$ cat src/rtl/hdlc_rx_deframer.sv
// hdlc_rx_deframer
//   Receive-side HDLC deframer. Samples one line bit per Clk while RxEN is
//   high, detects flags (0x7E) and aborts (0 followed by seven 1s), removes
//   stuffed zeros, and assembles the data between flags into LSB-first bytes.
//
// Ports
//   Clk            sole clock, all logic on posedge
//   Rst            synchronous, active-high reset
//   RxEN           receiver enable; low clears all state and forces outputs 0
//   Rx             serial line, one bit per Clk
//   Rx_FlagDetect  one-cycle pulse, two cycles after the final flag bit
//   Rx_AbortDetect one-cycle pulse, two cycles after the seventh abort 1
//   Rx_ValidFrame  high while a frame is open
//   Rx_Data        assembled byte, valid while Rx_WrBuff is high
//   Rx_WrBuff      one-cycle byte strobe
//   Rx_EoF         one-cycle end-of-frame pulse (coincides with Rx_FlagDetect)
//   Rx_FrameError  closed frame was not a whole number of octets
//   Rx_FrameSize   bytes in current/last frame, saturating at 255
//
// Build option
//   HDLC_RX_FLAG_SHARE_EN  defined: a closing flag also opens the next frame.
//                          undefined: a closing flag returns to IDLE and a
//                          fresh opening flag is required.
module hdlc_rx_deframer (
  input  logic       Clk,
  input  logic       Rst,
  input  logic       RxEN,
  input  logic       Rx,
  output logic       Rx_FlagDetect,
  output logic       Rx_AbortDetect,
  output logic       Rx_ValidFrame,
  output logic [7:0] Rx_Data,
  output logic       Rx_WrBuff,
  output logic       Rx_EoF,
  output logic       Rx_FrameError,
  output logic [7:0] Rx_FrameSize
);

  typedef enum logic {
    IDLE   = 1'b0,
    ACTIVE = 1'b1
  } state_e;

  state_e     state_q;
  logic [7:0] win_q, win_d;     // raw sample window, newest in bit 0
  logic [7:0] tag_q, tag_d;     // per-window-bit "is a data bit" marker
  logic [3:0] ones_q, ones_d;   // consecutive ones, saturating at 8
  logic [7:0] shift_q, shift_d; // byte assembler
  logic [2:0] bitcnt_q;
  logic       data_seen_q;
  logic       flag_q, abort_q, valid_q, wr_q, eof_q, ferr_q;
  logic [7:0] data_q, size_q;

  logic flag_det, abort_det, abort_now, stuffed, emit;

  always_comb begin
    flag_det  = (win_q == 8'h7E);
    abort_det = (ones_q == 4'd7);
    // Abort is recognised on the very edge that samples the seventh 1, so
    // the bit leaving the delay line on that edge (last bit of the byte
    // preceding the abort sequence) is never written.
    abort_now = Rx && (ones_q == 4'd6);
    stuffed   = !Rx && (ones_q == 4'd5);
    // The oldest window bit leaves the delay line; on a flag edge that bit is
    // the flag's own leading 0 and is dropped.
    emit      = tag_q[7] && !flag_det && !abort_now;
    win_d     = {win_q[6:0], Rx};
    shift_d   = {win_q[7], shift_q[7:1]};

    if (!Rx)                 ones_d = 4'd0;
    else if (ones_q == 4'd8) ones_d = 4'd8;
    else                     ones_d = ones_q + 4'd1;

    // On a flag, everything already in the window is flag material and is
    // untagged; the bit being sampled now is the first candidate data bit.
    if (abort_now)     tag_d = '0;
    else if (flag_det) tag_d = {7'b0, !stuffed};
    else               tag_d = {tag_q[6:0], !stuffed};
  end

  always_ff @(posedge Clk) begin
    if (Rst || !RxEN) begin
      state_q     <= IDLE;
      win_q       <= '0;
      tag_q       <= '0;
      ones_q      <= '0;
      shift_q     <= '0;
      bitcnt_q    <= '0;
      data_seen_q <= 1'b0;
      flag_q      <= 1'b0;
      abort_q     <= 1'b0;
      valid_q     <= 1'b0;
      wr_q        <= 1'b0;
      eof_q       <= 1'b0;
      ferr_q      <= 1'b0;
      data_q      <= '0;
      size_q      <= '0;
    end else begin
      win_q   <= win_d;
      tag_q   <= tag_d;
      ones_q  <= ones_d;
      flag_q  <= flag_det;
      abort_q <= abort_det;
      wr_q    <= 1'b0;
      eof_q   <= 1'b0;

      case (state_q)
        IDLE: begin
          if (flag_det) begin
            state_q     <= ACTIVE;
            valid_q     <= 1'b1;
            size_q      <= '0;
            ferr_q      <= 1'b0;
            bitcnt_q    <= '0;
            data_seen_q <= 1'b0;
          end
        end

        ACTIVE: begin
          if (abort_q) begin
            state_q     <= IDLE;
            valid_q     <= 1'b0;
            bitcnt_q    <= '0;
            data_seen_q <= 1'b0;
          end else if (flag_det) begin
            // A flag with no data since opening is just a shared idle flag.
            if (data_seen_q) begin
              eof_q  <= 1'b1;
              ferr_q <= (bitcnt_q != 3'd0);
`ifndef HDLC_RX_FLAG_SHARE_EN
              state_q <= IDLE;
              valid_q <= 1'b0;
`endif
            end
            bitcnt_q    <= '0;
            data_seen_q <= 1'b0;
          end else begin
`ifdef HDLC_RX_FLAG_SHARE_EN
            // Closing flag doubled as the opening flag: start the new
            // frame's bookkeeping one cycle after Rx_EoF.
            if (eof_q) begin
              size_q <= '0;
              ferr_q <= 1'b0;
            end
`endif
            if (abort_now) begin
              bitcnt_q <= '0;
            end else if (emit) begin
              shift_q     <= shift_d;
              bitcnt_q    <= bitcnt_q + 3'd1;
              data_seen_q <= 1'b1;
              if (bitcnt_q == 3'd7) begin
                data_q <= shift_d;
                wr_q   <= 1'b1;
                if (size_q != 8'hFF) size_q <= size_q + 8'd1;
              end
            end
          end
        end

        default: state_q <= IDLE;
      endcase
    end
  end

  assign Rx_FlagDetect  = flag_q;
  assign Rx_AbortDetect = abort_q;
  assign Rx_ValidFrame  = valid_q;
  assign Rx_Data        = data_q;
  assign Rx_WrBuff      = wr_q;
  assign Rx_EoF         = eof_q;
  assign Rx_FrameError  = ferr_q;
  assign Rx_FrameSize   = size_q;

endmodule
$ cat config.mk
export PLATFORM = asap7
export DESIGN_NAME = hdlc_rx_deframer
export DESIGN_NICKNAME = d
export VERILOG_FILES = /design/src/rtl/hdlc_rx_deframer.sv
export SDC_FILE = /design/constraint.sdc
export NUM_CORES = 1
export LEC_CHECK = 0
export ABC_AREA = 1
export BUFFER_PORTS_ARGS = -buffer_cell BUFx2_ASAP7_75t_R
export CORE_MARGIN = 0.5
export CORE_UTILIZATION = 45
export CORNER = BC
export CTS_CLUSTER_DIAMETER = 50
export DETAILED_ROUTE_END_ITERATION = 8
export HOLD_SLACK_MARGIN = 5.0
export PLACE_DENSITY = 0.68
export SYNTH_ARGS = -nofsm -noshare
export SYNTH_HDL_FRONTEND = slang
export SYNTH_SLANG_ARGS = --single-unit
$ cat constraint.sdc
# times in ps, capacitances in fF
create_clock -name Clk -period 250 [get_ports Clk]
set_input_delay 50 -clock Clk [delete_from_list [all_inputs] [get_ports Clk]]
set_output_delay 50 -clock Clk [all_outputs]
set_load 1 [all_outputs]
== Yosys cells after proc, flatten, opt, wreduce, memory -nomap -nowiden ==
Cells that the tools add are included.
Word-level totals
  register bits: 55
  bits in latches: 0
  RAM bits: 0
  memory bits (read-only): 0
  input bits: 4
  output and inout port bits: 22
  word-level logic and storage cells: 108
  memories kept: 0
Cells by class
  add/sub/neg operators: 3
  multipliers: 0
  divide/modulo/power cells: 0
  magnitude comparators: 0
  equality and inequality tests: 21
  shift operators: 0
  mux-type cells: 37
  bitwise logic cells: 6
  reductions and logical operators: 24
Operators by type and width (number)
  8-bit two-way mux: 7
  1-bit two-way mux: 18
  8-bit one-hot mux with 2 select lines: 1
  3-bit two-way mux: 5
  4-bit by 3-bit equality test with 1-bit output (second input constant): 3
  2-bit by 1-bit != test with 1-bit output (second input constant): 5
  8-bit by 1-bit adder with 8-bit output (second input constant): 1
  8-bit by 7-bit equality test with 1-bit output (second input constant): 1
  2-bit != test (second input constant): 4
  8-bit != test (second input constant): 1
  1-bit one-hot mux with 2 select lines: 4
  7-bit AND reduction: 1
  3-bit by 1-bit != test with 1-bit output (second input constant): 2
  1-bit inverter: 6
  3-bit one-hot mux with 2 select lines: 1
  3-bit AND reduction: 2
  6-bit AND reduction: 1
  3-bit OR reduction: 2
  6-bit OR reduction: 1
  1-bit logical NOT: 5
  5-bit by 1-bit != test with 1-bit output (second input constant): 1
  5-bit AND reduction: 1
  4-bit by 1-bit adder with 4-bit output (second input constant): 1
  4-bit equality test (second input constant): 1
  12 further kinds: 16

== Logic depth before layout (Yosys ltp) ==
Gate-level depths: netlist of the first run.
  word-level depth: 9
  depth in mapped cells: 9
  depth with buffers taken out: 9

== Worst setup path before layout of the first run ==
OpenSTA, ideal clock, no wires.
  kind: reg2reg
  start: reg win_q[2]
  end: reg size_q[1] (netlist: Rx_FrameSize[1])
  setup time: 15.4 ps
  arrival time: 177.6 ps
  required time: 234.6 ps
  path slack: 57.0 ps
  stages on the path, launching flop included: 9
  clock period less this slack: 193.0 ps
  cells stage by stage: DFFHQNx1 -> NOR2x2 -> NAND2x2 -> INVx2 -> AOI21x1 -> NAND3x2 -> OAI21x1 -> NOR2x1 -> NOR2x1
Between the ends
  longest elaborated chain between the ends: 6
  elaborated cells between the ends (all ways): 8
RTL lines
  start, declared: RTL line 45  | logic [7:0] win_q, win_d;
  start signal, assigned: RTL line 99  | win_q <= win_d;
  8-bit by 7-bit equality test with 1-bit output (*): RTL line 57  | flag_det = (win_q == 8'h7E);
  1-bit logical NOT: RTL line 66  | emit = tag_q[7] && !flag_det && !abort_now;
  1-bit logical AND (2 in a row): RTL line 66
  2-bit by 1-bit != test with 1-bit output (no line)
  7-bit AND reduction (no line) (*)
  end signal, assigned: RTL line 155  | if (size_q != 8'hFF) size_q <= size_q + 8'd1;
  end, declared: RTL line 52  | logic [7:0] data_q, size_q;
Mark *: on every way between the ends. The rest lies on a longest branch, timed or not.
A chain may end at the register's enable or synchronous reset.

== Worst setup path in the final report of the first run ==
  start: reg ones_q[0]
  end: reg size_q[0] (netlist: Rx_FrameSize[0])
Between the ends
  longest elaborated chain between the ends: 6
  elaborated cells between the ends (all ways): 7
RTL lines
  start, declared: RTL line 47  | logic [3:0] ones_q, ones_d;
  start signal, assigned: RTL line 101  | ones_q <= ones_d;
  4-bit by 3-bit equality test with 1-bit output (*): RTL line 62  | abort_now = Rx && (ones_q == 4'd6);
  1-bit logical AND (*): RTL line 62
  1-bit logical NOT: RTL line 66
  1-bit logical AND: RTL line 66
  2-bit by 1-bit != test with 1-bit output (no line)
  7-bit AND reduction (no line) (*)
Marked as above.

==> metrics, run 1 <==
CTS Buf Count 5; Layout fillers 423; global route total overflow 0; global-route wire length before repair 893 um; CP max stage cell DFFHQNx1; critical path startpoint category flip-flop; Synth Instances about 270; Final #Nets around 310; critical path cell sequence INVx1, NOR2x1, INVx1, OAI21x1, NOR3x1, AOI21x1, NAND2x1, AOI21x1; worst skew pair latency 44 ps; count of cell types in the netlist 27; Max-Cap Viols 0; Final Hold Viols 0; vias in the first global route 2,027; # rows 32; TritonCTS clock tree done; synthesized area per cell about 0.13 um2; post-route antenna net violation count 0; GRT busiest layer M2; antenna cells 0; Hold Buf Count CTS 0; Max Root-Sink Buffers 2; outcome complete, no violations; Post-CTS Setup Inserts 0; TNS Setup 0 ps; Yosys reg bits 54; Pleak approximately 23 nW; Worst slew margin approximately 77%; Routed wire per std cell 1.355 um; ys flop type DFFHQNx1; Mapped Area ~36 um2; Reg2Reg Depth 8; DIE AREA approximately 98 um2; WS Path Type reg2reg; power density cells about 12,000 nW/um2; Initial Utilization 46.80%; via-per-instance ratio roughly 5.7; Final period util 79.84%; sequential-to-total area share from yosys stat approximately 44%; Clock Pin Slew Worst Setup and Hold Paths between 30 and 40 ps; unrepaired setup endpoints after global routing false; Final Max Tran Viols 0; Final Setup Violations 0; DRC viols 0; root buf cell BUFx2; grt M2 use around 17%; via count ~2,100; gpl congestion around 0.50; Crit. End Element flip-flop; critical path's largest stage delay a little over 50 ps; final core occ a little over half; Fin Hold WS 18.10 ps; Hold/Removal Path Class in2reg; IO Count 26; grt M4 use ~2.2%; Overall Power between 0.4 and 0.5 mW; die height roughly 9.9 um; CP Max Fanout 7; hold depth 2; VDD IR max approximately 3600 uV; Worst R2R Setup Slack 50 ps; Async S/R FF share, synth 0%; GRT Total Usage roughly 7%; Clock Skews around 5.3 ps; Core Footprint 76.05 um2; Tmin final between 150 and 200 ps; DR iter-0 viols 35; drt pass-1 iters 4; Worst Tran Pin Value 72.54 ps; area grow syn2layout 12.25%; depth of the CTS H-tree 2; Post-Route WL between 500 and 600 um; die width slightly below 10 um; WP data arrival between 200 and 250 ps; Required @ worst endpoint 282 ps; largest net degree at the start of global routing 16; clk sinks between 50 and 60; M3 Usage GRT between 10 and 15%; share of cells above drive strength 1 between 20% and 30%; Resize count post-CTS 0; Max Clk Rate 5.010 GHz; Detailed Place HPWL about 380 um; YS warnings 1; post-synth net total about 280; PortBufs 25
[per-stage QoR]
step	cells	cell area (um2)	setup WS, ps
6_report	372	39.95	50.40
3_5_place_dp	364	39.37	52.94
4_1_cts	372	39.95	47.01
5_1_grt	372	39.95	37.34
3_3_place_gp	364	39.37	53.66
2_1_floorplan	274	35.59	56.97
[final timing paths]
kind	startpoint	endpoint
worst min register to register	shift_q[4]	shift_q[4]
worst max register to register	ones_q[0]	Rx_FrameSize[0]
worst min-delay path	RxEN	win_q[6]
worst max-delay path	ones_q[0]	Rx_FrameSize[0]
[registers in the layout, summed over array words and instances (netlist names)]
signal	cells
Rx_AbortDetect	1
Rx_Data	8
Rx_EoF	1
Rx_FlagDetect	1
Rx_FrameError	1
Rx_FrameSize	8
Rx_ValidFrame	1
Rx_WrBuff	1
bitcnt_q	3
data_seen_q	1
ones_q	4
shift_q	7
state_q	1
tag_q	8
win_q	8
[cell usage after synthesis, types with 2 or more instances]
| master | instances | area share [%] |
|---|---|---|
| NAND2x1 | 20 | 4.9 |
| NOR2x1 | 35 | 8.6 |
| AO21x1 | 14 | 3.4 |
| OA21x2 | 6 | 1.7 |
| BUFx2 | 2 | 0.41 |
| AND3x1 | 9 | 2.2 |
| OAI21x1 | 8 | 2.6 |
| AOI21x1 | 25 | 8.2 |
| NOR2x2 | 2 | 0.82 |
| INVx2 | 4 | 0.66 |
| AOI22x1 | 7 | 2.9 |
| NAND3x1 | 5 | 2.3 |
| XOR2x2 | 4 | 1.8 |
| AND2x2 | 14 | 3.4 |
| NOR3x1 | 4 | 1.8 |
| INVx1 | 49 | 6.0 |
| OR4x1 | 3 | 0.86 |
| DFFHQNx1 | 54 | 44 |
[final cells by class]
cell class              count  area, um2  share of cell area, %
multi-input cells         162      17.04                  42.66
flip-flops and latches     54      15.75                  39.42
inverters                  54      2.449                  6.131
repair buffers             30      2.260                  5.657
well taps                  64      1.866                  4.672
clock buffers               7     0.5103                  1.277
clock inverters             1    0.07290                 0.1825
[cell usage in the layout, fill, tap and decap left out, drive strengths merged, types with 3 or more instances in the layout]
cell    netlist  layout
OA21          6       6
AND2         14      14
OR4           3       3
INV          54      55
BUF           4      37
NAND2        21      21
XOR2          4       4
AOI22         7       7
AND3          9       9
NOR3          4       4
AO21         14      14
NAND3         6       6
OAI21         8       8
AOI21        25      25
DFFHQN       54      54
NOR2         37      37
[power breakdown]
| group | internal (mW) | switching [mW] | total [mW] |
|---|---|---|---|
| logic | 0.00688 | 0.0131 | 0.0200 |
| clock network | 0.0400 | 0.102 | 0.142 |
| registers | 0.325 | 0.00104 | 0.326 |
| total | 0.372 | 0.116 | 0.488 |
[metal layers]
layer	wire length, um	vias to the layer above
M7	0	-
M6	0	0
M5	12	0
M4	27	18
M3	229	56
M2	236	1139
M1	-	925
[worst max-delay path: cells and delay by family (launching register included)]
kind                   cells  cell delay [ps]
AOI/OAI and AO/OA          3               58
and+or+nand+nor            3               48
buffers and inverters      2               29
DFF                        1               51
[logic make-up (layout without fill, tap and decap cells)]
group                     count (synthesis)  count (layout)  synth area share, %
and+or+nand+nor                          97              97                26.92
DFF                                      54              54                44.24
buffers and inverters                    58              92                7.866
AOI/OAI and AO/OA                        61              61                19.17
xor gates and xnor gates                  4               4                1.803
(Power assumes the default switching activity.)
==> run 2, diff against run 1 <==
--- a/config.mk
+++ b/config.mk
@@ -5,7 +5,7 @@
 export SDC_FILE = /design/constraint.sdc
 export NUM_CORES = 1
 export LEC_CHECK = 0
-export ABC_AREA = 1
+export ABC_AREA = 0
 export BUFFER_PORTS_ARGS = -buffer_cell BUFx2_ASAP7_75t_R
 export CORE_MARGIN = 0.5
 export CORE_UTILIZATION = 45
==> constraint.sdc (replaced) <==
# times in ps, capacitances in fF
create_clock -name Clk -period 210 [get_ports Clk]
set_input_delay 42 -clock Clk [delete_from_list [all_inputs] [get_ports Clk]]
set_output_delay 42 -clock Clk [all_outputs]
set_load 1 [all_outputs]
==> run 2 against run 1 <==
Compared with the run above:
- worst setup slack lost 41 ps
- non-clock buffer count grew 10
- sequential share of layout area grew 1.4 points
- die area shrank 5.4%
- maximum frequency shrank 0.41%
- wire length shrank 1.2%
- critical endpoint is now Rx_FrameSize[5]
- largest cell class is now flip-flops and latches
- highest routed layer unchanged
==> metrics, run 2 <==
Max Clk Rate 4.989 GHz (-0.41%); Async S/R FF share, synth 0% (unchanged); largest net degree at the start of global routing 35 (+19); VDD IR max 4624 uV (+30%); Tmin final 200.4 ps (+0.8276 ps); global route total overflow 0 (unchanged); Pleak 25.61 nW (+12%); critical path cell sequence OR2x2, OR5x1, OR4x2, NOR3x1, AO22x2; critical path startpoint category flip-flop; gpl congestion 0.5227 (+5.2%); YS warnings 1 (unchanged); vias in the first global route 1,927 (-4.9%); Final #Nets 287 (-7.7%); Cell Area, Placed 37.43 um2 (-4.9%); Post-Route WL 498 um (-1.2%); clk sinks 54 (unchanged); outcome complete, no violations; Synth area leaders DFFHQNx1 (47%), OA211x2 (6.3%), NOR2x1 (5.5%), INVx1 (5.4%), NAND2x1 (5.0%); Clock Skews 4.898 ps (-0.3740 ps); CP Max Fanout 9 (+2); antenna cells 0 (unchanged); Final period util 95.44% (+16 points); PortBufs 25 (unchanged); Buf/Inv on CP 0 (-2); global-route wire length before repair 831 um (-6.9%); TritonCTS clock tree done; Worst slew margin 73.70% (-3.6 points); drt pass-1 iters 3 (-1); Initial Utilization 46.84% (about the same); most common cell after layout, fill and taps aside DFFHQNx1; critical path's largest stage delay 49 ps (-2 ps); WL M2 211 um (-11%); worst skew pair latency 43 ps (about the same); post-route antenna net violation count 0 (unchanged); CTS Buf Count 5 (unchanged); GRT Total Usage 7.091% (+0.16 points); fin area 38.58 um2 (-3.4%); Mapped Area 33.45 um2 (-6.0%); die height 9.621 um (-2.7%); WL M3 239 um (+4.4%); area grow syn2layout 15.34%; Yosys reg bits 54 (unchanged); root buf cell BUFx2; Max Root-Sink Buffers 2 (unchanged); Commonest cells post-synth DFFHQNx1 (54), INVx1 (41), NOR2x1 (21); ys flop type DFFHQNx1; depth of the CTS H-tree 2 (unchanged); DIE AREA 92.56 um2 (-5.4%); DRC viols 0 (unchanged); post-synth net total 251 (-9.7%); # rows 31 (-3.1%); IO Count 26 (unchanged); via-per-instance ratio 6.298 (+9.6%); most frequent cell after synthesis DFFHQNx1; Required @ worst endpoint 245 ps (-37 ps); DR iter-0 viols 23 (-34%); die width 9.621 um (-2.7%); synthesized area per cell 0.1354 um2 (+4.3%); wire length on M4 34 um (+26%); unrepaired setup endpoints after global routing false; TNS Setup 0 ps (unchanged); share of cells above drive strength 1 36.27% (+13 points); via count 2,179 (+1.9%); CP max stage cell DFFHQNx1; Hold/Removal Path Class in2reg; count of cell types in the netlist 36 (+33%); Final Max Tran Viols 0 (unchanged); Final Setup Violations 0 (unchanged); Clock Pin Slew Worst Setup and Hold Paths 37 ps (+3 ps); Synth Instances 247 (-9.9%); Detailed Place HPWL 363.9 um (-5.3%); top-area cell type share of the netlist area 47.08% (+2.8 points); power density cells 17,360 nW/um2 (+42%); Routed wire per std cell 1.439 um (+6.2%); Layout fillers 379 (-10%); WP data arrival 236 ps (+3 ps); Core Footprint 71.41 um2 (-6.1%); WS Path Type reg2reg; crit-path leading delay family simple AND/OR/NAND/NOR gates; Synth area leader DFFHQNx1; sequential-to-total area share from yosys stat 47.08% (+2.8 points); Max-Cap Viols 0 (unchanged); Crit. End Element flip-flop; Final Hold Viols 0 (unchanged); most frequent cells in the layout DFFHQNx1 (54), INVx1 (41), BUFx2 (30), NOR2x1 (21), NAND2x1 (19); Worst Tran Pin Value 84.15 ps (+11.61 ps)
==> run 2: cell types whose count changed after synthesis, moves of 8 or more <==
cell	delta
NOR2x1	-14
AOI21x1	-23
AO21x1	-8
INVx1	-8
AND2x2	-8
OA211x2	+17
==> run 2: cell families after synthesis <==
| logic type | synth area share, % |
|---|---|
| and+or+nand+nor | 26.98 |
| xor gates and xnor gates | 0.9590 |
| DFF | 47.08 |
| buffers and inverters | 8.762 |
| AOI/OAI and AO/OA | 16.22 |
==> run 2: layout make-up <==
class | count | area [um2] | area share (%)
flip-flops and latches | 54 | 15.75 | 40.82
inverters | 42 | 1.852 | 4.800
multi-input cells | 140 | 14.78 | 38.32
repair buffers | 40 | 3.251 | 8.428
well taps | 62 | 1.808 | 4.686
clock inverters | 1 | 0.1021 | 0.2646
clock buffers | 7 | 1.035 | 2.683
==> run 2: final timing paths <==
path,from,end,slack [ps],cells after the start
worst max-delay path,bitcnt_q[1],Rx_FrameSize[5],10,5
worst min-delay path,Rx,win_q[0],18,2
worst max register to register,bitcnt_q[1],Rx_FrameSize[5],10,5
worst min register to register,tag_q[3],tag_q[4],35,1
==> run 2: through the flow <==
| step | util (%) | instances | hold WS, ps | power [mW] | setup slack, ps |
|---|---|---|---|---|---|
| floorplan | - | 247 | 32.73 | 0.4180 | 9.347 |
| global placement | 52.41 | 338 | 33.10 | 0.4201 | 10.44 |
| detailed placement | 52.41 | 338 | 33.26 | 0.4201 | 7.416 |
| CTS | 54.00 | 346 | 16.88 | 0.6731 | 5.680 |
| global route | 54.02 | 346 | 15.74 | 0.6847 | 2.192 |
| finish | 54.02 | 346 | 17.64 | 0.6696 | 9.570 |
==> run 2: worst reg2reg max path: cells and delay by family (launching register included) <==
family | cells | stage delay [ps]
AO/OA/AOI/OAI | 1 | 22
flip-flops | 1 | 49
AND/OR/NAND/NOR | 4 | 122
==> run 2: what timing repair did <==
| item | in CTS | in global routing |
|---|---|---|
| resized for setup | 0 | 1 |
| hold buffers | 0 | 0 |
| setup endpoints to repair | 0 | 5 |
| setup buffers | 0 | 0 |
==> run 2: layer usage <==
layer | vias up | share of wire [%] | global-route usage, %
M1 | 903 | - | -
M2 | 1160 | 42 | 16.60
M3 | 95 | 48 | 13.81
M4 | 21 | 6.8 | 2.150
M5 | 0 | 2.6 | 2.045
M6 | 0 | 0 | 0
M7 | - | 0 | 0
==> run 2: report_power, final <==
part	internal (mW)	switching (mW)
Clock	0.134	0.131
Combinational	0.00595	0.0109
Sequential	0.387	0.00124
Total	0.527	0.143
==> run 3, diff against run 2 <==
--- a/config.mk
+++ b/config.mk
@@ -14,6 +14,7 @@
 export DETAILED_ROUTE_END_ITERATION = 8
 export HOLD_SLACK_MARGIN = 5.0
 export PLACE_DENSITY = 0.68
+export SKIP_CTS_REPAIR_TIMING = 1
 export SYNTH_ARGS = -nofsm -noshare
 export SYNTH_HDL_FRONTEND = slang
 export SYNTH_SLANG_ARGS = --single-unit
==> constraint.sdc (replaced) <==
# times in ps, capacitances in fF
create_clock -name Clk -period 250 [get_ports Clk]
set_input_delay 50 -clock Clk [delete_from_list [all_inputs] [get_ports Clk]]
set_output_delay 50 -clock Clk [all_outputs]
set_load 2 [all_outputs]
==> run 3 against run 2 <==
Compared with the run above:
- combinational power is 18% lower
- clock skew decreased by 0.54 ps
- highest routed layer unchanged
- global-route usage down 0.10 points
- total power decreased by 28%
- first-iteration DRC count increased by 87%
- clock-buffer cell count is the same
- via count fell by 5.3%
- sequential share of layout area up 1.9 points
- core utilization down 2.4 points
- critical endpoint is now Rx_FrameSize[1]
- sequential power is 16% lower
- wire length shrank 4.2%
- worst setup slack better by 25 ps
==> metrics, run 3 (synthesis results as in run 2) <==
outcome complete, no violations; DRC viols 0 (unchanged); via count 2,063 (-5.3%); CP max stage cell DFFHQNx1; Detailed Place HPWL 338.2 um (-7.1%); vias in the first global route 1,874 (-2.8%); Worst slew margin 74.20% (+0.50 points); GRT Total Usage 6.987% (-0.10 points); Max-Cap Viols 0 (unchanged); TNS Setup 0 ps (unchanged); share of cells above drive strength 1 33.09% (-3.2 points); critical path startpoint category flip-flop; antenna cells 0 (unchanged); die height 9.621 um (unchanged); Final Hold Viols 0 (unchanged); Final #Nets 275 (-4.2%); Final Max Tran Viols 0 (unchanged); post-placement setup slack 36.12 ps (+28.71 ps); Crit. End Element flip-flop; Pleak 23.11 nW (-9.7%); most common cell after layout, fill and taps aside DFFHQNx1; Hold/Removal Path Class in2reg; Max Clk Rate 4.636 GHz (-7.1%); area grow syn2layout 10.16%; VDD IR max 3527 uV (-24%); DIE AREA 92.56 um2 (unchanged); TritonCTS clock tree done; Worst Tran Pin Value 82.56 ps (-1.598 ps); PortBufs 25 (unchanged); IO Count 26 (unchanged); WP data arrival 249 ps (+14 ps); largest net degree at the start of global routing 35 (unchanged); Required @ worst endpoint 284 ps (+38 ps); critical path's largest stage delay 50 ps (about the same); CTS Buf Count 5 (unchanged); CP Max Fanout 9 (unchanged); Max Root-Sink Buffers 2 (unchanged); worst skew pair latency 42 ps (about the same); clk sinks 54 (unchanged); depth of the CTS H-tree 2 (unchanged); worst setup margin 34.27 ps (+24.70 ps); die width 9.621 um (unchanged); DR iter-0 viols 43 (+87%); power density cells 13,000 nW/um2 (-25%); Clock Pin Slew Worst Setup and Hold Paths 32 ps (-5 ps); Final period util 86.29% (-9.2 points); Routed wire per std cell 1.428 um (-0.78%); via-per-instance ratio 6.177 (-1.9%); gpl congestion 0.5165 (-1.2%); Clock Skews 4.354 ps (-0.5435 ps); critical path cell sequence OR2x2, OR5x1, OR4x1, NOR3x1, AO22x2; Core Footprint 71.41 um2 (unchanged); root buf cell BUFx2; global route total overflow 0 (unchanged); most frequent cells in the layout DFFHQNx1 (54), INVx1 (41), BUFx2 (32), NOR2x1 (21), NAND2x1 (19); Tmin final 215.7 ps (+15.30 ps); Initial Utilization 46.84% (unchanged); post-route antenna net violation count 0 (unchanged); global-route wire length before repair 815 um (-1.9%); drt pass-1 iters 4 (+1); unrepaired setup endpoints after global routing false; Overall Power 0.4789 mW (-28%); # rows 31 (unchanged); WS Path Type reg2reg; Final Setup Violations 0 (unchanged); Post-Route WL 477 um (-4.2%)
[run 3: critical path: cells and delay by family (launching register included)]
family	cells	cell delay, ps
AND/OR/NAND/NOR	4	134
AO/OA/AOI/OAI	1	22
flip-flops	1	50
[run 3: where the power goes]
| group | switching, mW | internal [mW] | total, mW |
|---|---|---|---|
| clock network | 0.0991 | 0.0399 | 0.139 |
| logic | 0.00904 | 0.00483 | 0.0139 |
| registers | 0.00111 | 0.325 | 0.326 |
| total | 0.109 | 0.370 | 0.479 |
[run 3: per-layer routing]
metal / GRT usage [%] / vias to the layer above / wire length, um
M7: 0 / - / 0
M6: 0 / 0 / 0
M5: 1.854 / 0 / 10
M4: 2.196 / 20 / 32
M3: 13.42 / 86 / 221
M2: 16.66 / 1078 / 212
M1: - / 879 / -
[run 3: metrics by stage]
stage / area (um2) / hold WS [ps] / util [%] / instances
5_1_grt: 36.84 / 24.95 / 51.59 / 334
2_1_floorplan: 33.45 / 32.73 / - / 247
4_1_cts: 36.84 / 25.42 / 51.59 / 334
3_5_place_dp: 36.26 / 33.26 / 50.78 / 326
3_3_place_gp: 36.26 / 33.17 / 50.78 / 326
6_report: 36.84 / 26.40 / 51.59 / 334
[run 3: cell type report]
class                   instances  area (um2)
flip-flops and latches         54       15.75
clock inverters                 1     0.07290
inverters                      42       1.852
fillers                       361       34.57
clock buffers                   7      0.5103
multi-input cells             140       14.77
repair buffers                 28       2.085
well taps                      62       1.808
[run 3: worst paths after layout]
kind                     from              end  slack (ps)  depth (start not counted)
setup / recovery  bitcnt_q[0]  Rx_FrameSize[1]          34                          5
hold / removal             Rx         win_q[0]          26                          2
setup reg to reg  bitcnt_q[0]  Rx_FrameSize[1]          34                          5
hold reg to reg      tag_q[4]         tag_q[5]          35                          1
